The PDK used here is IHP SG13G2 with a modified .lib file: the timing, capacitance and power values were changed, while the .lef, .gds and wire RC files are unchanged. All results below are for the modified .lib, and differ from what the original PDK gives.

$ cat src/rtl/zero_gate_pipe_pkg.sv
// Shared types and constants for the zero_gate_pipe detector.
package zero_gate_pkg;

  typedef enum logic [1:0] {
    RUN   = 2'd0,
    DRAIN = 2'd1,
    ACK   = 2'd2
  } state_e;

  typedef enum logic {
    MODE_INT   = 1'b0,
    MODE_FLOAT = 1'b1
  } mode_e;

  // Half-precision style exponent field location
  localparam int unsigned FP_EXP_LO = 10;
  localparam int unsigned FP_EXP_HI = 14;

endpackage

$ cat src/rtl/zero_gate_pipe_if.sv
// Beat handshake bundle: input side (i_*/o_ready) and output side (o_*/i_ready).
interface zero_gate_pipe_if #(
  parameter int unsigned IA_W    = 16,
  parameter int unsigned IB_W    = 16,
  parameter int unsigned N_LANES = 4
);

  logic                      i_valid;
  logic                      o_ready;
  logic [N_LANES*IA_W-1:0]   i_a;
  logic [N_LANES*IB_W-1:0]   i_b;
  logic                      o_valid;
  logic                      i_ready;
  logic [N_LANES*IA_W-1:0]   o_a;
  logic [N_LANES*IB_W-1:0]   o_b;
  logic [N_LANES-1:0]        o_zero_det;

  // Detector side
  modport slave (
    input  i_valid, i_a, i_b, i_ready,
    output o_ready, o_valid, o_a, o_b, o_zero_det
  );

  // Producer/consumer side
  modport master (
    output i_valid, i_a, i_b, i_ready,
    input  o_ready, o_valid, o_a, o_b, o_zero_det
  );

endinterface

$ cat src/rtl/zero_gate_pipe_zero_det_lane.sv
// Combinational zero/negligence detector for one activation/weight pair.
module zero_det_lane
  import zero_gate_pkg::*;
#(
  parameter int unsigned IA_W   = 16,
  parameter int unsigned IB_W   = 16,
  parameter int unsigned TH_W   = 2,
  parameter int unsigned EXP_LO = FP_EXP_LO,
  parameter int unsigned EXP_HI = FP_EXP_HI
) (
  input  logic [IA_W-1:0] a,
  input  logic [IB_W-1:0] b,
  input  logic [TH_W-1:0] thres,
  input  mode_e           mode,
  output logic            det
);

  logic [IA_W-1:0]          a_hi, a_inv_hi;
  logic [IB_W-1:0]          b_hi, b_inv_hi;
  logic [EXP_HI-EXP_LO:0]   exp_a_hi, exp_b_hi;
  logic                     neg_a, neg_b;

  // Shifting right by t leaves only the bits [W-1:t] / [EXP_HI:EXP_LO+t];
  // an empty exponent field shifts to zero, which reads as negligible.
  always_comb begin
    a_hi     = a >> thres;
    a_inv_hi = (~a) >> thres;
    b_hi     = b >> thres;
    b_inv_hi = (~b) >> thres;
    exp_a_hi = a[EXP_HI:EXP_LO] >> thres;
    exp_b_hi = b[EXP_HI:EXP_LO] >> thres;
    neg_a    = 1'b0;
    neg_b    = 1'b0;
    if (thres != '0) begin
      if (mode == MODE_INT) begin
        neg_a = (a_hi == '0) || (a_inv_hi == '0);
        neg_b = (b_hi == '0) || (b_inv_hi == '0);
      end else begin
        neg_a = (exp_a_hi == '0);
        neg_b = (exp_b_hi == '0);
      end
    end
  end

  assign det = (a == '0) || (b == '0) || (neg_a && neg_b);

endmodule

$ cat src/rtl/zero_gate_pipe.sv
// Multi-lane pipelined zero/negligence gate with drained config changes and
// saturating gate statistics.
module zero_gate_pipe
  import zero_gate_pkg::*;
#(
  parameter int unsigned IA_W    = 16,
  parameter int unsigned IB_W    = 16,
  parameter int unsigned TH_W    = 2,
  parameter int unsigned N_LANES = 4,
  parameter int unsigned CNT_W   = 32,
  parameter int unsigned EXP_LO  = FP_EXP_LO,
  parameter int unsigned EXP_HI  = FP_EXP_HI
) (
  input  logic              i_clk,
  input  logic              i_rstn,
  zero_gate_pipe_if.slave   bus,
  input  logic              i_cfg_req,
  input  logic [TH_W-1:0]   i_cfg_thres,
  input  logic              i_cfg_mode,
  output logic              o_cfg_ack,
  input  logic              i_cnt_clr,
  output logic [CNT_W-1:0]  o_skip_cnt,
  output logic [CNT_W-1:0]  o_total_cnt
);

  state_e                   state, state_nxt;
  logic [TH_W-1:0]          thres_q;
  mode_e                    mode_q;
  logic                     ready, ack, cfg_load;
  logic                     take, give;
  logic                     valid_q;
  logic [N_LANES*IA_W-1:0]  a_q;
  logic [N_LANES*IB_W-1:0]  b_q;
  logic [N_LANES-1:0]       det_q, det_vec;
  logic [CNT_W-1:0]         skip_q, total_q;
  logic [CNT_W:0]           pop, skip_sum, total_sum;

  for (genvar k = 0; k < N_LANES; k++) begin : g_lane
    zero_det_lane #(
      .IA_W   (IA_W),
      .IB_W   (IB_W),
      .TH_W   (TH_W),
      .EXP_LO (EXP_LO),
      .EXP_HI (EXP_HI)
    ) u_lane (
      .a     (bus.i_a[k*IA_W +: IA_W]),
      .b     (bus.i_b[k*IB_W +: IB_W]),
      .thres (thres_q),
      .mode  (mode_q),
      .det   (det_vec[k])
    );
  end

  assign take = bus.i_valid && ready;
  assign give = valid_q && bus.i_ready;

  // Next state, input ready and config-latch strobe
  always_comb begin
    state_nxt = state;
    ready     = 1'b0;
    ack       = 1'b0;
    cfg_load  = 1'b0;
    case (state)
      RUN: begin
        ready = !valid_q || bus.i_ready;
        if (i_cfg_req) state_nxt = DRAIN;
      end
      DRAIN: begin
        if (!valid_q || bus.i_ready) begin
          cfg_load  = 1'b1;
          state_nxt = ACK;
        end
      end
      ACK: begin
        ack       = 1'b1;
        state_nxt = RUN;
      end
      default: state_nxt = RUN;
    endcase
  end

  // FSM state register
  always_ff @(posedge i_clk or negedge i_rstn) begin
    if (!i_rstn) state <= RUN;
    else         state <= state_nxt;
  end

  // Active threshold/mode, replaced only once the pipe is drained
  always_ff @(posedge i_clk or negedge i_rstn) begin
    if (!i_rstn) begin
      thres_q <= '0;
      mode_q  <= MODE_INT;
    end else if (cfg_load) begin
      thres_q <= i_cfg_thres;
      mode_q  <= mode_e'(i_cfg_mode);
    end
  end

  // Output register: load on accept, hold while stalled, empty on transfer
  always_ff @(posedge i_clk or negedge i_rstn) begin
    if (!i_rstn) begin
      valid_q <= 1'b0;
      a_q     <= '0;
      b_q     <= '0;
      det_q   <= '0;
    end else if (take) begin
      valid_q <= 1'b1;
      a_q     <= bus.i_a;
      b_q     <= bus.i_b;
      det_q   <= det_vec;
    end else if (give) begin
      valid_q <= 1'b0;
    end
  end

  // Counter increments with one spare carry bit for saturation detect
  always_comb begin
    pop = '0;
    for (int unsigned k = 0; k < N_LANES; k++) begin
      pop = pop + (CNT_W+1)'(det_q[k]);
    end
    skip_sum  = {1'b0, skip_q} + pop;
    total_sum = {1'b0, total_q} + (CNT_W+1)'(N_LANES);
  end

  // Saturating statistics; clear takes priority over a coincident transfer
  always_ff @(posedge i_clk or negedge i_rstn) begin
    if (!i_rstn) begin
      skip_q  <= '0;
      total_q <= '0;
    end else if (i_cnt_clr) begin
      skip_q  <= '0;
      total_q <= '0;
    end else if (give) begin
      skip_q  <= skip_sum[CNT_W]  ? '1 : skip_sum[CNT_W-1:0];
      total_q <= total_sum[CNT_W] ? '1 : total_sum[CNT_W-1:0];
    end
  end

  assign bus.o_ready    = ready;
  assign bus.o_valid    = valid_q;
  assign bus.o_a        = a_q;
  assign bus.o_b        = b_q;
  assign bus.o_zero_det = det_q;
  assign o_cfg_ack      = ack;
  assign o_skip_cnt     = skip_q;
  assign o_total_cnt    = total_q;

endmodule
$ cat src/flat_wrapper.sv
// flat-port wrapper written by rule: the top's interface ports become plain ports
module zero_gate_pipe_flat import zero_gate_pkg::*;
#(
  parameter int unsigned IA_W    = 16,
  parameter int unsigned IB_W    = 16,
  parameter int unsigned TH_W    = 2,
  parameter int unsigned N_LANES = 4,
  parameter int unsigned CNT_W   = 32,
  parameter int unsigned EXP_LO  = FP_EXP_LO,
  parameter int unsigned EXP_HI  = FP_EXP_HI
)
  (i_clk, i_rstn, i_cfg_req, i_cfg_thres, i_cfg_mode, o_cfg_ack, i_cnt_clr, o_skip_cnt, o_total_cnt, bus_i_valid, bus_i_a, bus_i_b, bus_i_ready, bus_o_ready, bus_o_valid, bus_o_a, bus_o_b, bus_o_zero_det);
  zero_gate_pipe_if #(.IA_W(IA_W), .IB_W(IB_W), .N_LANES(N_LANES)) bus_i ();
  input  logic i_clk;
  input  logic i_rstn;
  input  logic i_cfg_req;
  input  logic [TH_W-1:0] i_cfg_thres;
  input  logic i_cfg_mode;
  output logic o_cfg_ack;
  input  logic i_cnt_clr;
  output logic [CNT_W-1:0] o_skip_cnt;
  output logic [CNT_W-1:0] o_total_cnt;
  input wire logic [$bits(bus_i.i_valid)-1:0] bus_i_valid;
  input wire logic [$bits(bus_i.i_a)-1:0] bus_i_a;
  input wire logic [$bits(bus_i.i_b)-1:0] bus_i_b;
  input wire logic [$bits(bus_i.i_ready)-1:0] bus_i_ready;
  output wire logic [$bits(bus_i.o_ready)-1:0] bus_o_ready;
  output wire logic [$bits(bus_i.o_valid)-1:0] bus_o_valid;
  output wire logic [$bits(bus_i.o_a)-1:0] bus_o_a;
  output wire logic [$bits(bus_i.o_b)-1:0] bus_o_b;
  output wire logic [$bits(bus_i.o_zero_det)-1:0] bus_o_zero_det;
  assign bus_i.i_valid = bus_i_valid;
  assign bus_i.i_a = bus_i_a;
  assign bus_i.i_b = bus_i_b;
  assign bus_i.i_ready = bus_i_ready;
  assign bus_o_ready = bus_i.o_ready;
  assign bus_o_valid = bus_i.o_valid;
  assign bus_o_a = bus_i.o_a;
  assign bus_o_b = bus_i.o_b;
  assign bus_o_zero_det = bus_i.o_zero_det;
  zero_gate_pipe #(.IA_W(IA_W), .IB_W(IB_W), .TH_W(TH_W), .N_LANES(N_LANES), .CNT_W(CNT_W), .EXP_LO(EXP_LO), .EXP_HI(EXP_HI)) u_core (.i_clk(i_clk), .i_rstn(i_rstn), .bus(bus_i), .i_cfg_req(i_cfg_req), .i_cfg_thres(i_cfg_thres), .i_cfg_mode(i_cfg_mode), .o_cfg_ack(o_cfg_ack), .i_cnt_clr(i_cnt_clr), .o_skip_cnt(o_skip_cnt), .o_total_cnt(o_total_cnt));
endmodule
$ cat config.mk
export PLATFORM = ihp-sg13g2
export DESIGN_NAME = zero_gate_pipe_flat
export DESIGN_NICKNAME = d
export VERILOG_FILES = /design/src/rtl/zero_gate_pipe_pkg.sv /design/src/rtl/zero_gate_pipe_if.sv /design/src/rtl/zero_gate_pipe_zero_det_lane.sv /design/src/rtl/zero_gate_pipe.sv /design/src/flat_wrapper.sv
export SDC_FILE = /design/constraint.sdc
export NUM_CORES = 1
export LEC_CHECK = 0
export BUFFER_PORTS_ARGS = -buffer_cell sg13g2_buf_2
export CAP_MARGIN = 20
export CELL_PAD_IN_SITES_DETAIL_PLACEMENT = 0
export CELL_PAD_IN_SITES_GLOBAL_PLACEMENT = 1
export CORE_ASPECT_RATIO = 1.5
export CORE_MARGIN = 20
export CORE_UTILIZATION = 40
export CTS_BUF_LIST = sg13g2_buf_8 sg13g2_buf_16
export DETAILED_ROUTE_END_ITERATION = 6
export LIB_FILES = /design/modified/sg13g2_stdcell_typ_1p20V_25C.lib
export MAX_ROUTING_LAYER = Metal4
export PLACE_DENSITY = 0.75
export SLEW_MARGIN = 25
export SYNTH_ARGS = -nofsm -noshare
export SYNTH_HDL_FRONTEND = slang
export SYNTH_HIERARCHICAL = 1
export SYNTH_SLANG_ARGS = --single-unit
$ cat constraint.sdc
create_clock -name i_clk -period 3.2 [get_ports i_clk]
set_input_delay 0.96 -clock i_clk [delete_from_list [all_inputs] [get_ports i_clk]]
set_output_delay 0.96 -clock i_clk [all_outputs]
set_load 0.01 [all_outputs]
$ cat ihp-sg13g2_excerpts/config.mk
# Some lines of ihp-sg13g2/config.mk
# A value set with ?= is a default, which the design's own settings replace.
export DONT_USE_CELLS += \
sg13g2_lgcp_1 \
sg13g2_sighold \
sg13g2_slgcp_1 \
sg13g2_dfrbp_2
export IO_PLACER_V ?= Metal2
export IO_PLACER_H ?= Metal3
export CORE_MARGIN ?= 17.5
export PLACE_DENSITY ?= 0.65
export MIN_ROUTING_LAYER    ?= Metal2
export MAX_ROUTING_LAYER    ?= Metal5
$ cat ihp-sg13g2_excerpts/tech.lef
# Some lines of ihp-sg13g2/lef/sg13g2_tech.lef
LAYER Metal2
  TYPE ROUTING ;
  DIRECTION VERTICAL ;
  PITCH 0.48 ;
  WIDTH 0.20 ;
END Metal2
LAYER Metal3
  TYPE ROUTING ;
  DIRECTION HORIZONTAL ;
  PITCH 0.42 ;
  WIDTH 0.20 ;
END Metal3
LAYER Metal4
  TYPE ROUTING ;
  DIRECTION VERTICAL ;
  PITCH 0.48 ;
  WIDTH 0.20 ;
END Metal4
LAYER Metal5
  TYPE ROUTING ;
  DIRECTION HORIZONTAL ;
  PITCH 0.42 ;
  WIDTH 0.20 ;
END Metal5
# Some lines of ihp-sg13g2/lef/sg13g2_stdcell.lef
SITE CoreSite
  CLASS CORE ;
  SIZE 0.48 BY 3.78 ;
END CoreSite
$ cat ihp-sg13g2_excerpts/setRC.tcl
# Some lines of ihp-sg13g2/setRC.tcl
# Resistance in kohm and capacitance in pF, per um of wire. Final timing uses extracted values instead.
set_layer_rc -layer Metal2 -resistance 2.53519E-03 -capacitance 1.69121E-04
set_layer_rc -layer Metal3 -resistance 1.54329E-03 -capacitance 1.82832E-04
set_layer_rc -layer Metal4 -resistance 6.31424E-04 -capacitance 1.66454E-04
set_layer_rc -layer Metal5 -resistance 6.84051E-04 -capacitance 8.57431E-05
set_wire_rc -signal -resistance 2.07259E-03 -capacitance 1.73072E-04
set_wire_rc -clock -resistance 2.48603E-03 -capacitance 1.44812E-04
$ cat ihp-sg13g2_excerpts/modified/cells.lib
/* modified .lib: these are not the original PDK's values */
/* Excerpt of the modified library that the flow read. It holds, for a selection of cell families,
   the type with the most instances after synthesis (run 1). It also covers part of the worst setup
   path after synthesis (run 1). Some of that path's arcs have their delay table, with only the
   index points near the path's slews and loads. The other tables are samples, cut to their first
   index points. Other cells, attributes and tables are omitted. */
/* /design/modified/sg13g2_stdcell_typ_1p20V_25C.lib (modified) */
library (sg13g2_stdcell_typ_1p20V_25C) {
  delay_model : table_lookup;
  capacitive_load_unit (1,pf);
  leakage_power_unit : "1pW";
  time_unit : "1ns";
  voltage_unit : "1V";
  input_threshold_pct_fall : 50;
  input_threshold_pct_rise : 50;
  nom_voltage : 1.2;
  output_threshold_pct_fall : 50;
  output_threshold_pct_rise : 50;
  slew_lower_threshold_pct_fall : 20;
  slew_lower_threshold_pct_rise : 20;
  slew_upper_threshold_pct_fall : 80;
  slew_upper_threshold_pct_rise : 80;
  power_lut_template (POWER_7x7ds1) {
    variable_1 : input_transition_time;
    variable_2 : total_output_net_capacitance;
  }
  lu_table_template (TIMING_DELAY_7x7ds1) {
    variable_1 : input_net_transition;
    variable_2 : total_output_net_capacitance;
  }
  power_lut_template (passive_POWER_7x1ds1) {
    variable_1 : input_transition_time;
  }
  cell (sg13g2_a21oi_1) {
    area : 9.072;
    cell_leakage_power : 87.0025;
    pin (Y) {
      direction : "output";
      function : "!((A1*A2)+B1)";
      max_capacitance : 0.3;
      timing () {
        related_pin : "A1";
        timing_sense : negative_unate;
        timing_type : combinational;
        cell_rise (TIMING_DELAY_7x7ds1) {
          index_1 ("0.0186, 0.0966");
          index_2 ("0.001, 0.0234");
          values ( \
            "0.0483175, 0.184064", \
            "0.0748272, 0.217497" \
          );
        }
      }
    }
    pin (A1) {
      direction : "input";
      capacitance : 0.00256183;
    }
    pin (A2) {
      direction : "input";
      capacitance : 0.00259207;
    }
    pin (B1) {
      direction : "input";
      capacitance : 0.00244655;
    }
  }
  cell (sg13g2_and2_1) {
    area : 9.072;
    cell_leakage_power : 70.1811;
    pin (X) {
      direction : "output";
      function : "(A*B)";
      max_capacitance : 0.3;
      timing () {
        related_pin : "B";
        timing_sense : positive_unate;
        timing_type : combinational;
        cell_rise (TIMING_DELAY_7x7ds1) {
          index_1 ("0.0186, 0.0966");
          index_2 ("0.001, 0.0234, 0.039");
          values ( \
            "0.0921237, 0.181619, 0.238286", \
            "0.132317, 0.222838, 0.279578" \
          );
        }
      }
    }
    pin (A) {
      direction : "input";
      capacitance : 0.00239001;
    }
    pin (B) {
      direction : "input";
      capacitance : 0.00238395;
    }
  }
  cell (sg13g2_and4_1) {
    area : 14.5152;
    pin (X) {
      direction : "output";
      function : "(A*B*C*D)";
      max_capacitance : 0.3;
      timing () {
        related_pin : "D";
        timing_sense : positive_unate;
        timing_type : combinational;
        cell_rise (TIMING_DELAY_7x7ds1) {
          index_1 ("0.0966, 0.174");
          index_2 ("0.001, 0.0234");
          values ( \
            "0.217905, 0.326102", \
            "0.244591, 0.354149" \
          );
        }
      }
    }
    pin (A) {
      direction : "input";
      capacitance : 0.00222758;
    }
    pin (B) {
      direction : "input";
      capacitance : 0.00234604;
    }
    pin (C) {
      direction : "input";
      capacitance : 0.00234172;
    }
    pin (D) {
      direction : "input";
      capacitance : 0.0023492;
    }
  }
  cell (sg13g2_buf_1) {
    area : 7.2576;
    cell_leakage_power : 63.9839;
    pin (X) {
      direction : "output";
      function : "A";
      max_capacitance : 0.3;
    }
    pin (A) {
      direction : "input";
      capacitance : 0.00194652;
    }
  }
  cell (sg13g2_buf_2) {
    area : 9.072;
    pin (X) {
      direction : "output";
      function : "A";
      max_capacitance : 0.6;
      timing () {
        related_pin : "A";
        timing_sense : positive_unate;
        timing_type : combinational;
        cell_rise (TIMING_DELAY_7x7ds1) {
          index_1 ("0.0186, 0.0966");
          index_2 ("0.001, 0.0468");
          values ( \
            "0.0779349, 0.175421", \
            "0.129977, 0.228965" \
          );
        }
      }
    }
    pin (A) {
      direction : "input";
      capacitance : 0.00225256;
    }
  }
  cell (sg13g2_dfrbpq_1) {
    area : 48.9888;
    cell_leakage_power : 275.679;
    pin (Q) {
      direction : "output";
      function : "IQ";
      max_capacitance : 0.3;
      timing () {
        related_pin : "CLK";
        timing_sense : non_unate;
        timing_type : rising_edge;
        cell_rise (TIMING_DELAY_7x7ds1) {
          index_1 ("0.0186, 0.0966");
          index_2 ("0.001, 0.0234");
          values ( \
            "0.221963, 0.31461", \
            "0.275314, 0.368777" \
          );
        }
      }
    }
    pin (CLK) {
      direction : "input";
      capacitance : 0.00210496;
      internal_power () {
        rise_power (passive_POWER_7x1ds1) {
          index_1 ("0.0186, 0.0966");
          values ( \
            "0.00950025, 0.00916803" \
          );
        }
      }
    }
    pin (D) {
      direction : "input";
      capacitance : 0.00107891;
    }
    pin (RESET_B) {
      direction : "input";
      capacitance : 0.00386586;
    }
    ff (IQ,IQN) {
      clear : "RESET_B'";
      clocked_on : "CLK";
      next_state : "D";
    }
  }
  cell (sg13g2_inv_1) {
    area : 5.4432;
    cell_leakage_power : 42.8422;
    pin (Y) {
      direction : "output";
      function : "!(A)";
      max_capacitance : 0.3;
      timing () {
        related_pin : "A";
        timing_sense : negative_unate;
        timing_type : combinational;
        cell_rise (TIMING_DELAY_7x7ds1) {
          index_1 ("0.0186, 0.0966, 0.174");
          index_2 ("0.001, 0.0234");
          values ( \
            "0.0195365, 0.0806521", \
            "0.0378417, 0.12101", \
            "0.0469863, 0.152978" \
          );
        }
      }
    }
    pin (A) {
      direction : "input";
      capacitance : 0.00215059;
    }
  }
  cell (sg13g2_mux2_1) {
    area : 18.144;
    cell_leakage_power : 115.779;
    pin (X) {
      direction : "output";
      function : "(!S*A0)+(S*A1)";
      max_capacitance : 0.3;
      timing () {
        related_pin : "A0";
        timing_sense : positive_unate;
        timing_type : combinational;
        cell_rise (TIMING_DELAY_7x7ds1) {
          index_1 ("0.0186, 0.0966");
          index_2 ("0.001, 0.0234");
          values ( \
            "0.0777625, 0.147273", \
            "0.112718, 0.182556" \
          );
        }
      }
      internal_power () {
        related_pin : "S";
        rise_power (POWER_7x7ds1) {
          index_1 ("0.0186, 0.0966");
          index_2 ("0.001, 0.0234");
          values ( \
            "0.00635374, 0.00662016", \
            "0.0062898, 0.00654271" \
          );
        }
      }
    }
    pin (A0) {
      direction : "input";
      capacitance : 0.002002;
    }
    pin (A1) {
      direction : "input";
      capacitance : 0.00207692;
    }
    pin (S) {
      direction : "input";
      capacitance : 0.00363622;
    }
  }
  cell (sg13g2_nand4_1) {
    area : 10.8864;
    cell_leakage_power : 58.606;
    pin (Y) {
      direction : "output";
      function : "!(A*B*C*D)";
      max_capacitance : 0.3;
      timing () {
        related_pin : "B";
        timing_sense : negative_unate;
        timing_type : combinational;
        cell_fall (TIMING_DELAY_7x7ds1) {
          index_1 ("0.0186, 0.0966, 0.174");
          index_2 ("0.001, 0.0234, 0.039");
          values ( \
            "0.0783455, 0.274118, 0.408685", \
            "0.106815, 0.309348, 0.444575", \
            "0.12709, 0.342755, 0.478976" \
          );
        }
      }
    }
    pin (A) {
      direction : "input";
      capacitance : 0.00284232;
    }
    pin (B) {
      direction : "input";
      capacitance : 0.00298024;
    }
    pin (C) {
      direction : "input";
      capacitance : 0.00299878;
    }
    pin (D) {
      direction : "input";
      capacitance : 0.00296935;
    }
  }
  cell (sg13g2_nor2b_2) {
    area : 12.7008;
    pin (Y) {
      direction : "output";
      function : "!(A+!B_N)";
      max_capacitance : 0.6;
      timing () {
        related_pin : "B_N";
        timing_sense : positive_unate;
        timing_type : combinational;
        cell_rise (TIMING_DELAY_7x7ds1) {
          index_1 ("0.3294, 0.6408");
          index_2 ("0.001, 0.0468");
          values ( \
            "0.266555, 0.472078", \
            "0.342973, 0.555202" \
          );
        }
      }
    }
    pin (A) {
      direction : "input";
      capacitance : 0.00521792;
    }
    pin (B_N) {
      direction : "input";
      capacitance : 0.00246603;
    }
  }
  cell (sg13g2_nor4_1) {
    area : 10.8864;
    cell_leakage_power : 60.8547;
    pin (Y) {
      direction : "output";
      function : "!(A+B+C+D)";
      max_capacitance : 0.3;
      internal_power () {
        related_pin : "D";
        rise_power (POWER_7x7ds1) {
          index_1 ("0.0186, 0.0966, 0.174");
          index_2 ("0.001, 0.0234, 0.039");
          values ( \
            "0.00294216, 0.00319271, 0.00318315", \
            "0.00280418, 0.00300392, 0.00302896", \
            "0.00288653, 0.00294785, 0.00297563" \
          );
        }
      }
    }
    pin (A) {
      direction : "input";
      capacitance : 0.00274781;
    }
    pin (B) {
      direction : "input";
      capacitance : 0.00276276;
    }
    pin (C) {
      direction : "input";
      capacitance : 0.00273454;
    }
    pin (D) {
      direction : "input";
      capacitance : 0.00260598;
    }
  }
  cell (sg13g2_o21ai_1) {
    area : 9.072;
    cell_leakage_power : 81.0496;
    pin (Y) {
      direction : "output";
      function : "!((A1+A2)*B1)";
      max_capacitance : 0.3;
      timing () {
        related_pin : "A1";
        timing_sense : negative_unate;
        timing_type : combinational;
        cell_rise (TIMING_DELAY_7x7ds1) {
          index_1 ("0.0186, 0.0966, 0.174");
          index_2 ("0.001, 0.0234");
          values ( \
            "0.0882308, 0.295188", \
            "0.12586, 0.337962", \
            "0.150327, 0.37457" \
          );
        }
      }
    }
    pin (A1) {
      direction : "input";
      capacitance : 0.00266352;
    }
    pin (A2) {
      direction : "input";
      capacitance : 0.00263907;
    }
    pin (B1) {
      direction : "input";
      capacitance : 0.00253561;
    }
  }
  cell (sg13g2_or2_1) {
    area : 9.072;
    cell_leakage_power : 95.3628;
    pin (X) {
      direction : "output";
      function : "(A+B)";
      max_capacitance : 0.3;
      timing () {
        related_pin : "A";
        timing_sense : positive_unate;
        timing_type : combinational;
        cell_rise (TIMING_DELAY_7x7ds1) {
          index_1 ("0.0186, 0.0966");
          index_2 ("0.001, 0.0234, 0.039");
          values ( \
            "0.0924414, 0.200639, 0.271869", \
            "0.15339, 0.262446, 0.333763" \
          );
        }
      }
    }
    pin (A) {
      direction : "input";
      capacitance : 0.00195031;
    }
    pin (B) {
      direction : "input";
      capacitance : 0.00181472;
    }
  }
  cell (sg13g2_xnor2_1) {
    area : 14.5152;
    cell_leakage_power : 122.703;
    pin (Y) {
      direction : "output";
      function : "!(A^B)";
      max_capacitance : 0.3;
      timing () {
        related_pin : "A";
        timing_sense : non_unate;
        timing_type : combinational;
        cell_rise (TIMING_DELAY_7x7ds1) {
          index_1 ("0.0186, 0.0966, 0.174");
          index_2 ("0.001, 0.0234, 0.039");
          values ( \
            "0.0875777, 0.300128, 0.444919", \
            "0.13192, 0.351919, 0.497295", \
            "0.159466, 0.396651, 0.543283" \
          );
        }
      }
    }
    pin (A) {
      direction : "input";
      capacitance : 0.00410391;
    }
    pin (B) {
      direction : "input";
      capacitance : 0.00371447;
    }
  }
}
The following results are with the modified .lib, not the original.
Use of the excerpt's cells after synthesis (run 1).
Cells by type: mux2_1 (number 203, total area 3683.2 sq um); dfrbpq_1 (number 201, total area 9846.7 sq um); a21oi_1 (number 64, total area 580.6 sq um); nor4_1 (number 60, total area 653.2 sq um); o21ai_1 (number 60, total area 544.3 sq um); nand4_1 (number 42, total area 457.2 sq um); buf_1 (number 38, total area 275.8 sq um); and2_1 (number 34, total area 308.4 sq um); inv_1 (number 33, total area 179.6 sq um); buf_2 (number 27, total area 244.9 sq um); and4_1 (number 26, total area 377.4 sq um); or2_1 (number 14, total area 127.0 sq um); xnor2_1 (number 5, total area 72.6 sq um); nor2b_2 (number 1, total area 12.7 sq um); other types (19) (number 364, total area 5929.1 sq um); total (number 1172, total area 23292.9 sq um).

Cell delays on the worst setup path before layout (run 1). No wires, ideal clock.

Path type: input port to flip-flop. Arrival at the input port: 0.9600 ns.

Arcs: and2_1 (timing arc B -> X, edges rise -> rise, input transition 0.0000 ns, output load 0.0023 pF, cell delay 0.0877 ns, arrival at the output 1.0477 ns); buf_2 (timing arc A -> X, edges rise -> rise, input transition 0.0350 ns, output load 0.0100 pF, cell delay 0.1082 ns, arrival at the output 1.1558 ns); nand4_1 (timing arc B -> Y, edges rise -> fall, input transition 0.0460 ns, output load 0.0075 pF, cell delay 0.1462 ns, arrival at the output 1.3020 ns); nor4_2 (timing arc D -> Y, edges fall -> rise, input transition 0.1483 ns, output load 0.0211 pF, cell delay 0.3335 ns, arrival at the output 1.6355 ns); nor2b_2 (timing arc B_N -> Y, edges rise -> rise, input transition 0.3644 ns, output load 0.0102 pF, cell delay 0.3165 ns, arrival at the output 1.9521 ns); and4_1 (timing arc D -> X, edges rise -> rise, input transition 0.1298 ns, output load 0.0053 pF, cell delay 0.2502 ns, arrival at the output 2.2022 ns); nor3_2 (timing arc C -> Y, edges rise -> fall, input transition 0.0644 ns, output load 0.0011 pF, cell delay 0.0516 ns, arrival at the output 2.2539 ns).

Arrival: 2.2539 ns. Required time: 3.0057 ns. Slack: 0.7518 ns.

The following results are with the modified .lib, not the original.
==> results of run 1 <==
stage by stage:
step                hold slack (ns)  utilization
CTS                          0.4020       0.4859
finish                       0.4008       0.4859
global placement             0.3728       0.4589
detailed placement           0.3889       0.4589
floorplan                    0.3699            -
global route                 0.4125       0.4859
sequential cells by signal, summed over array words and instances, names as in the netlist:
register               flops
u_core/bus.o_a            64
u_core/bus.o_valid         1
u_core/thres_q             2
u_core/state               2
u_core/bus.o_zero_det      4
u_core/o_total_cnt        31
u_core/o_skip_cnt         32
u_core/mode_q              1
u_core/bus.o_b            64
routing by layer:
| metal | global-route usage | wire length (um) |
|---|---|---|
| Metal5 | - | 0 |
| Metal4 | 0.002485 | 2022 |
| Metal3 | 0.1436 | 25610 |
| Metal2 | 0.2422 | 31620 |
placed cells by master (no fill, tap or decap), drive strengths merged, types with 11 or more instances in the layout:
cell type,Yosys,final
buf,90,513
mux2,203,203
dfrbpq,201,201
mux4,68,68
nor4,65,65
a21oi,64,64
o21ai,60,60
nor2,51,51
nand4,42,42
nor3,38,38
inv,33,34
and2,34,34
nand3,31,31
nand2b,30,30
and4,26,26
and3,25,25
nand2,18,18
nor2b,17,17
a221oi,16,16
or2,14,14
or3,11,11
layout make-up:
type | instances | area [um^2]
clock buffers | 34 | 1542
clock inverters | 1 | 5.443
fillers | 3268 | 29450
inverters | 33 | 179.6
multi-input cells | 848 | 12160
flip-flops and latches | 201 | 9847
repair buffers | 479 | 4099
cells by family (layout without fill, tap and decap cells):
group | count (synthesis) | after routing | share of synthesized area
AND/OR/NAND/NOR | 412 | 412 | 0.1812
buffers and inverters | 123 | 547 | 0.05523
AO/OA/AOI/OAI | 160 | 160 | 0.06838
XOR/XNOR | 5 | 5 | 0.003116
flip-flops | 201 | 201 | 0.4227
multiplexers | 271 | 271 | 0.2694
power breakdown:
| part | internal, mW | switching (mW) |
|---|---|---|
| Combinational | 1.93 | 1.63 |
| Sequential | 3.91 | 0.303 |
| Clock | 1.58 | 0.674 |
worst paths after layout:
check	slack (ns)	end	startpoint
worst max-delay path	0.62	u_core/bus.o_zero_det[0]	u_core/thres_q[1]
worst min-delay path	0.40	u_core/bus.o_a[37]	u_core/bus.o_a[37]
worst max register to register	0.62	u_core/bus.o_zero_det[0]	u_core/thres_q[1]
worst min register to register	0.40	u_core/bus.o_a[37]	u_core/bus.o_a[37]
max in group asynchronous	1.29	u_core/o_skip_cnt[29]	i_rstn
min in group asynchronous	1.24	u_core/bus.o_b[39]	i_rstn
critical path, stage by stage, from the launching register on:
cell	delay [ns]
dfrbpq_1	0.39
buf_1	0.32
buf_1	0.32
buf_1	0.28
mux2_1	0.21
mux2_1	0.12
nor4_1	0.30
nand4_1	0.18
o21ai_1	0.09
a21o_1	0.14
mux2_1	0.08
==> results by group, run 1 <==
CTS
  – CTS tree: done
  – Postcts setup bufs: 0
  – Clock latency on the worst-skew pair: 0.37 ns
  – Root Driver: buf_16
  – Post-cts gate resize count: 0
  – Total CTS buffers: 31
  – Max H-tree Level: 2
  – CTS clock-pin slew for the worst setup and hold paths: 0.04 ns
  – Hold Buf Count CTS: 0
  – Max Root-Sink Buffers: 3
  – CTS sink cnt: 201

STA
  – Final hold vios: 0
  – Fmax: 387.0 MHz
  – Final setup vio count: 0
  – Period utilization: 0.8074
  – Worst Tran Pin Value: 0.4991 ns
  – RSZ-0062 raised after global routing: false
  – Setup TNS Final: 0 ns
  – Crit path time final: 2.584 ns
  – Max_slew headroom: 0.8009
  – Worst Skew: 0.01584 ns
  – Final max-slew violation count: 0
  – Final worst slack: 0.6162 ns
  – Max-fanout violation count: 0

Drt
  – Vias: 10970
  – Residual DRC: 0
  – Routed vias/inst: 6.873
  – TritonRoute pass-1 iters: 5
  – Post-DR wirelength/cell: 37.12 um
  – Drt initial violations: 756
  – Routed Antenna Nets: 0
  – Routed WL: 59240 um

Worst setup path
  – CP startpoint kind: register
  – Worst endpoint required time: 3.40 ns
  – Crit path max fanout: 8
  – WP data arrival: 2.78 ns
  – Reg2reg path depth: 10
  – Critical path class: register to register
  – Crit end category: register

Logic synthesis
  – Commonest cells post-synth: mux2_1, dfrbpq_1, mux4_1, a21oi_1
  – Syn Nets: 1309
  – Synth Flop Type: dfrbpq_1
  – Mapped Area: 0.02329 mm^2
  – Yosys Warn Count: 8
  – Avg Inst Size Synth: 19.87 um^2
  – Post-synth top area share: 0.4227
  – Sequential share of the synthesized area: 0.4227
  – Biggest area consumer among synthesized cells: dfrbpq_1
  – Most instantiated library cell after synthesis: mux2_1
  – Ranking of synthesized cells by area: dfrbpq_1, mux2_1, mux4_1
  – Post-synth cell types: 33
  – Syn Inst Count: 1172
  – #FFs+latches synth: 201

Placed design
  – Port Buffer Count: 335
  – Cell Area, Placed: 0.02629 mm^2
  – Cells after DPL: 1561
  – Post-DP HPWL: 48060 um
  – RD Place Congestion: 0.7366
  – Pre-CTS WS: 0.3119 ns

Global route
  – Tot GR Track Use: 0.1305
  – Largest net degree at the start of global routing: 9
  – Number of global-route vias before repair: 11140
  – Grt ovf: 0
  – First-pass GRT wire length: 86390 um
  – Antenna violations before repair: 0

Finish
  – Post-route insts no fill: 1596
  – Fin area: 0.02783 mm^2
  – Fin nets: 1731
  – Area Growth Syn to Fin: 19.49%
  – Antenna diodes: 0
  – Layout cell share with drive strength beyond 1: 0.2431

Job
  – Maxcap violations: 0

Die
  – I/O pin cnt: 336
  – Die Wd: 237.0 um
  – Initial Util: 0.4067
  – Core footprint: 0.05728 mm^2
  – N_taps: 0
  – Site Rows: 77
  – Die Ht: 335.6 um
  – Die ar.: 0.07954 mm^2

Power and ir drop
  – LEAKAGE: 1246 nW
  – VDD IR max: 4.810 mV
  – Total power: 10.04 mW
  – PwrDens: 360.8 mW/mm^2

Outcome
  – Outcome: finished, final reports clean

Min path
  – Hold crit path type: register to register
  – Hold path depth: 1
Power figures use the tool's default switching activity.
==> run 2, diff against run 1 <==
clock period = 2.7 ns   (was 3.2 ns; I/O delays follow)
The following results are with the modified .lib, not the original.
==> results by group, run 2 (synthesis gave the netlist of run 1 again) <==
CTS
  – Clock latency on the worst-skew pair: 0.36 ns (about the same)
  – Hold Buf Count CTS: 0 (unchanged)
  – Max H-tree Level: 2 (unchanged)
  – CTS tree: done
  – CTS clock-pin slew for the worst setup and hold paths: 0.04 ns (about the same)
  – Root Driver: buf_16
  – Postcts setup bufs: 0 (unchanged)
  – Max Root-Sink Buffers: 3 (unchanged)
  – Total CTS buffers: 31 (unchanged)
  – CTS sink cnt: 201 (unchanged)

Worst setup path
  – CP most frequent cell: mux2_1
  – Critical path class: register to register
  – Buf+Inv Stages, Crit Path: 3 (unchanged)
  – Slowest stage delay, CP: 0.41 ns (+0.02 ns)
  – Cell at the slowest stage of the critical path: dfrbpq_1
  – Worst setup startpoint: u_core/thres_q[1]
  – Crit path max fanout: 8 (unchanged)
  – Crit-path leading delay family: buffers and inverters
  – Crit end category: register
  – Worst endpoint required time: 2.90 ns (-0.50 ns)
  – Sequence of cells on the critical path: buf_1 > buf_2 > buf_1 > mux2_1 > mux2_1 > nor4_1 > nand4_1 > o21ai_1 > a21o_1 > mux2_1
  – WP data arrival: 2.66 ns (-0.12 ns)
  – CP startpoint kind: register
  – Launch point of the worst reg-to-reg path: u_core/thres_q[1]

Drt
  – Vias: 11260 (+2.6%)
  – Routed WL: 60180 um (+1.6%)
  – Metal2 Wirelength: 32330 um (+2.3%)
  – Metal3 Wirelength: 26100 um (+1.9%)
  – Routed vias/inst: 6.949 (+1.1%)
  – TritonRoute pass-1 iters: 5 (unchanged)
  – Residual DRC: 0 (unchanged)
  – Drt initial violations: 681 (-9.9%)
  – Routed Antenna Nets: 0 (unchanged)
  – Max layer used: Metal4
  – Metal4 wire len: 1757 um (-13%)
  – Post-DR wirelength/cell: 37.15 um (about the same)

STA
  – Max_slew headroom: 0.8107 (+0.009773)
  – Worst Tran Pin Value: 0.4746 ns (-0.02450 ns)
  – Fmax: 406.5 MHz (+5.0%)
  – Final hold vios: 0 (unchanged)
  – Period utilization: 0.9112 (+0.1038)
  – RSZ-0062 raised after global routing: false
  – Final max-slew violation count: 0 (unchanged)
  – Final setup vio count: 0 (unchanged)
  – Crit path time final: 2.460 ns (-0.1235 ns)
  – Setup TNS Final: 0 ns (unchanged)
  – Max-fanout violation count: 0 (unchanged)
  – Worst Skew: 0.006045 ns (-0.009793 ns)

Global route
  – First-pass GRT wire length: 88620 um (+2.6%)
  – Grt ovf: 0 (unchanged)
  – Largest net degree at the start of global routing: 9 (unchanged)
  – Antenna violations before repair: 0 (unchanged)
  – Tot GR Track Use: 0.1331 (+0.002601)
  – Number of global-route vias before repair: 11480 (+3.0%)

Placed design
  – Port Buffer Count: 335 (unchanged)
  – RD Place Congestion: 0.7403 (+0.50%)
  – Post-DP HPWL: 48550 um (+1.0%)

Die
  – I/O pin cnt: 336 (unchanged)
  – Core footprint: 0.05728 mm^2 (unchanged)
  – Die Ht: 335.6 um (unchanged)
  – Die ar.: 0.07954 mm^2 (unchanged)
  – N_taps: 0 (unchanged)
  – Initial Util: 0.4067 (unchanged)
  – Die Wd: 237.0 um (unchanged)
  – Site Rows: 77 (unchanged)

Power and ir drop
  – VDD IR max: 4.473 mV (-7.0%)
  – PwrDens: 427.8 mW/mm^2 (+19%)
  – LEAKAGE: 1240 nW (-0.50%)
  – Total power: 12.00 mW (+19%)

Finish
  – FILL cells: 3255 (-0.40%)
  – Most frequent cells in the layout: buf_2, mux2_1, dfrbpq_1
  – Leading cell type in the layout, fill and taps excluded: buf_2
  – Area Growth Syn to Fin: 20.38%
  – Fin nets: 1755 (+1.4%)
  – Util after Layout: 0.4895 (+0.003611)
  – Layout cell share with drive strength beyond 1: 0.2506 (+0.007510)
  – Antenna diodes: 0 (unchanged)

Job
  – Maxcap violations: 0 (unchanged)

Min path
  – Hold wc startpoint: u_core/o_skip_cnt[2]
  – Hold crit path type: register to register

Outcome
  – Outcome: finished, final reports clean
## run 2: cell type report
class                   instances  area, um^2  share of cell area
clock inverters                 1       5.443           0.0001941
repair buffers                503        4304              0.1535
multi-input cells             848       12160              0.4337
clock buffers                  34        1542             0.05500
flip-flops and latches        201        9849              0.3512
inverters                      33       179.6            0.006406
## run 2: layer usage
layer / vias up / track usage
Metal4: 0 / 0.002215
Metal2: 5342 / 0.2468
Metal1: 5605 / -
Metal3: 311 / 0.1470
Metal5: - / -
## run 2: report_power, final
part	internal [mW]	switching, mW	total [mW]
logic	2.33	1.97	4.30
registers	4.64	0.372	5.01
clock network	1.88	0.806	2.68
## run 2: final timing paths
kind	to	slack (ns)	cells after the start
max	u_core/bus.o_zero_det[0]	0.24	10
min	u_core/o_skip_cnt[2]	0.39	1
max reg2reg	u_core/bus.o_zero_det[0]	0.24	10
min reg2reg	u_core/o_skip_cnt[2]	0.39	1
max in group asynchronous	u_core/o_total_cnt[31]	0.94	4
min in group asynchronous	u_core/bus.o_a[30]	0.85	1
## run 2: worst reg2reg max path, stage delays in order (launching register included)
cell	delay [ns]
dfrbpq_1	0.41
buf_1	0.30
buf_2	0.26
buf_1	0.25
mux2_1	0.22
mux2_1	0.14
nor4_1	0.24
nand4_1	0.16
o21ai_1	0.09
a21o_1	0.14
mux2_1	0.09
## run 2: per-stage QoR
step           std cells  cell area (um^2)  worst slack [ns]  hold slack, ns
2_1_floorplan       1172             23290            0.4018          0.3699
3_5_place_dp        1585             26490           0.09345          0.3783
3_3_place_gp        1585             26490           0.05541          0.3758
5_1_grt             1620             28040           0.02059          0.4179
6_report            1620             28040            0.2397          0.3898
4_1_cts             1620             28040            0.1317          0.3942
## run 2: timing repair
item	CTS	global route
endpoints found under the hold margin	0	0
resized for setup	0	1
endpoints found under the setup margin	0	2
==> run 3, diff against run 2 <==
BUFFER_PORTS_ARGS = -buffer_cell sg13g2_buf_4   (was -buffer_cell sg13g2_buf_2)
CORE_UTILIZATION = 45   (was 40)
PLACE_DENSITY = 0.84   (was 0.75)
The following results are with the modified .lib, not the original.
==> results by group, run 3 (synthesis gave the netlist of run 1 again) <==
Placed design
  – Port Buffer Count: 335 (unchanged)
  – Cell Area, Placed: 0.02820 mm^2 (+6.5%)
  – RD Place Congestion: 0.7614 (+2.9%)
  – Pre-CTS WS: 0.1200 ns (+0.02654 ns)
  – Cells after DPL: 1570 (-0.95%)
  – Post-DP HPWL: 48030 um (-1.1%)

CTS
  – Post-cts gate resize count: 0 (unchanged)
  – Hold Buf Count CTS: 0 (unchanged)
  – Total CTS buffers: 31 (unchanged)
  – Max H-tree Level: 2 (unchanged)
  – CTS clock-pin slew for the worst setup and hold paths: 0.04 ns (about the same)
  – CTS sink cnt: 201 (unchanged)
  – Root Driver: buf_8
  – Postcts setup bufs: 0 (unchanged)
  – Clock latency on the worst-skew pair: 0.44 ns (+0.08 ns)
  – Max Root-Sink Buffers: 3 (unchanged)
  – CTS tree: done

Finish
  – Antenna diodes: 0 (unchanged)
  – Post-route insts no fill: 1605 (-0.93%)
  – FILL cells: 2627 (-19%)
  – Layout cell share with drive strength beyond 1: 0.2505 (about the same)
  – Util after Layout: 0.5797 (+0.09019)
  – Fin area: 0.02964 mm^2 (+5.7%)
  – Multi-input gate area: 0.01216 mm^2 (unchanged)
  – Area Growth Syn to Fin: 27.24%
  – Most frequent cells in the layout: buf_4, mux2_1, dfrbpq_1
  – Fin nets: 1740 (-0.85%)
  – Leading cell type in the layout, fill and taps excluded: buf_4
  – Storage element area: 0.009847 mm^2 (about the same)

Drt
  – Drt initial violations: 610 (-10%)
  – Post-DR wirelength/cell: 36.96 um (-0.51%)
  – TritonRoute pass-1 iters: 5 (unchanged)
  – Residual DRC: 0 (unchanged)
  – Routed vias/inst: 6.989 (+0.58%)
  – Vias: 11220 (-0.36%)
  – Routed Antenna Nets: 0 (unchanged)
  – Routed WL: 59320 um (-1.4%)

Worst setup path
  – Sequence of cells on the critical path: buf_1 > buf_1 > buf_1 > buf_1 > mux4_1 > nor4_1 > nand4_1 > o21ai_1 > a21o_1 > mux2_1
  – Worst endpoint required time: 2.98 ns (+0.08 ns)
  – Flop2flop setup slack: 0.21 ns (-0.03 ns)
  – CP most frequent cell: buf_1
  – WP data arrival: 2.77 ns (+0.11 ns)
  – Crit end category: register
  – Reg2reg path depth: 10 (unchanged)
  – Crit-path leading delay family: buffers and inverters
  – CP startpoint kind: register
  – Launch point of the worst reg-to-reg path: u_core/thres_q[0]
  – Buf+Inv Stages, Crit Path: 4 (+1)
  – R2r endpoint: u_core/bus.o_zero_det[0]
  – Crit path max fanout: 8 (unchanged)
  – Slowest stage delay, CP: 0.35 ns (-0.06 ns)
  – Cell at the slowest stage of the critical path: dfrbpq_1
  – Critical path class: register to register

Power and ir drop
  – VDD IR max: 13.57 mV (+200%)
  – LEAKAGE: 963.3 nW (-22%)
  – Total power: 12.32 mW (+2.7%)
  – PwrDens: 415.8 mW/mm^2 (-2.8%)

STA
  – Final max-slew violation count: 0 (unchanged)
  – Final worst slack: 0.2067 ns (-0.03296 ns)
  – Max-fanout violation count: 0 (unchanged)
  – Crit path time final: 2.493 ns (+0.03296 ns)
  – Final setup vio count: 0 (unchanged)
  – Period utilization: 0.9234 (+0.01221)
  – Worst Tran Pin Value: 0.5134 ns (+0.03882 ns)
  – Setup TNS Final: 0 ns (unchanged)
  – Final hold vios: 0 (unchanged)
  – Fmax: 401.1 MHz (-1.3%)
  – Worst Skew: 0.01047 ns (+0.004422 ns)
  – RSZ-0062 raised after global routing: false
  – Max_slew headroom: 0.7952 (-0.01548)
  – Hold_ws: 0.4028 ns (+0.01296 ns)

Die
  – Die Wd: 225.8 um (-4.8%)
  – Core footprint: 0.05113 mm^2 (-11%)
  – N_taps: 0 (unchanged)
  – Site Rows: 73 (-5.2%)
  – Die ar.: 0.07194 mm^2 (-9.6%)
  – Die Ht: 318.6 um (-5.0%)
  – I/O pin cnt: 336 (unchanged)
  – Initial Util: 0.4556 (+0.04895)

Outcome
  – Outcome: finished, final reports clean

Job
  – Maxcap violations: 0 (unchanged)

Min path
  – Hold path depth: 1 (unchanged)
  – Hold Path End: u_core/state[0]
  – Hold wc startpoint: u_core/state[1]
  – Hold crit path type: register to register

Global route
  – Grt ovf: 0 (unchanged)
  – Antenna violations before repair: 0 (unchanged)
  – Tot GR Track Use: 0.1469 (+0.01375)
  – First-pass GRT wire length: 88160 um (-0.52%)
  – Largest net degree at the start of global routing: 9 (unchanged)
  – Number of global-route vias before repair: 11530 (+0.46%)
## run 3: power by group
part / total, mW / switching [mW] / internal [mW]
sequential: 5.03 / 0.394 / 4.64
combinational: 4.78 / 2.00 / 2.79
clock: 2.51 / 0.775 / 1.73
## run 3: worst max path at each step
| stage | startpoint | end | slack (ns) | depth (start not counted) |
|---|---|---|---|---|
| floorplan | bus_i_ready | u_core/o_total_cnt[29] | 0.40 | 7 |
| global placement | bus_i_ready | u_core/bus.o_a[16] | 0.18 | 7 |
| detailed placement | bus_i_ready | u_core/bus.o_a[33] | 0.12 | 7 |
| CTS | u_core/thres_q[0] | u_core/bus.o_zero_det[0] | 0.21 | 10 |
| global route | u_core/thres_q[0] | u_core/bus.o_zero_det[0] | 0.05 | 10 |
| finish | u_core/thres_q[0] | u_core/bus.o_zero_det[0] | 0.21 | 10 |
## run 3: final cells by class
cell class,count,share of cell area
Inverter,33,0.006061
Timing Repair Buffer,488,0.2029
Clock buffer,34,0.04836
Multi-Input combinational cell,848,0.4103
Sequential cell,201,0.3322
Clock inverter,1,0.0001837
## run 3: worst reg2reg max path, stage delays in order (launching register included)
cell      delay, ns
dfrbpq_1       0.35
buf_1          0.25
buf_1          0.28
buf_1          0.24
buf_1          0.21
mux4_1         0.26
nor4_1         0.26
nand4_1        0.17
o21ai_1        0.10
a21o_1         0.14
mux2_1         0.08
## run 3: metal layers
metal	wire length, um	track usage	vias to the layer above	share of wire
Metal4	1914	0.004947	0	0.032
Metal2	31640	0.2704	5346	0.53
Metal1	-	-	5573	-
Metal3	25760	0.1613	299	0.43
Metal5	0	-	-	0
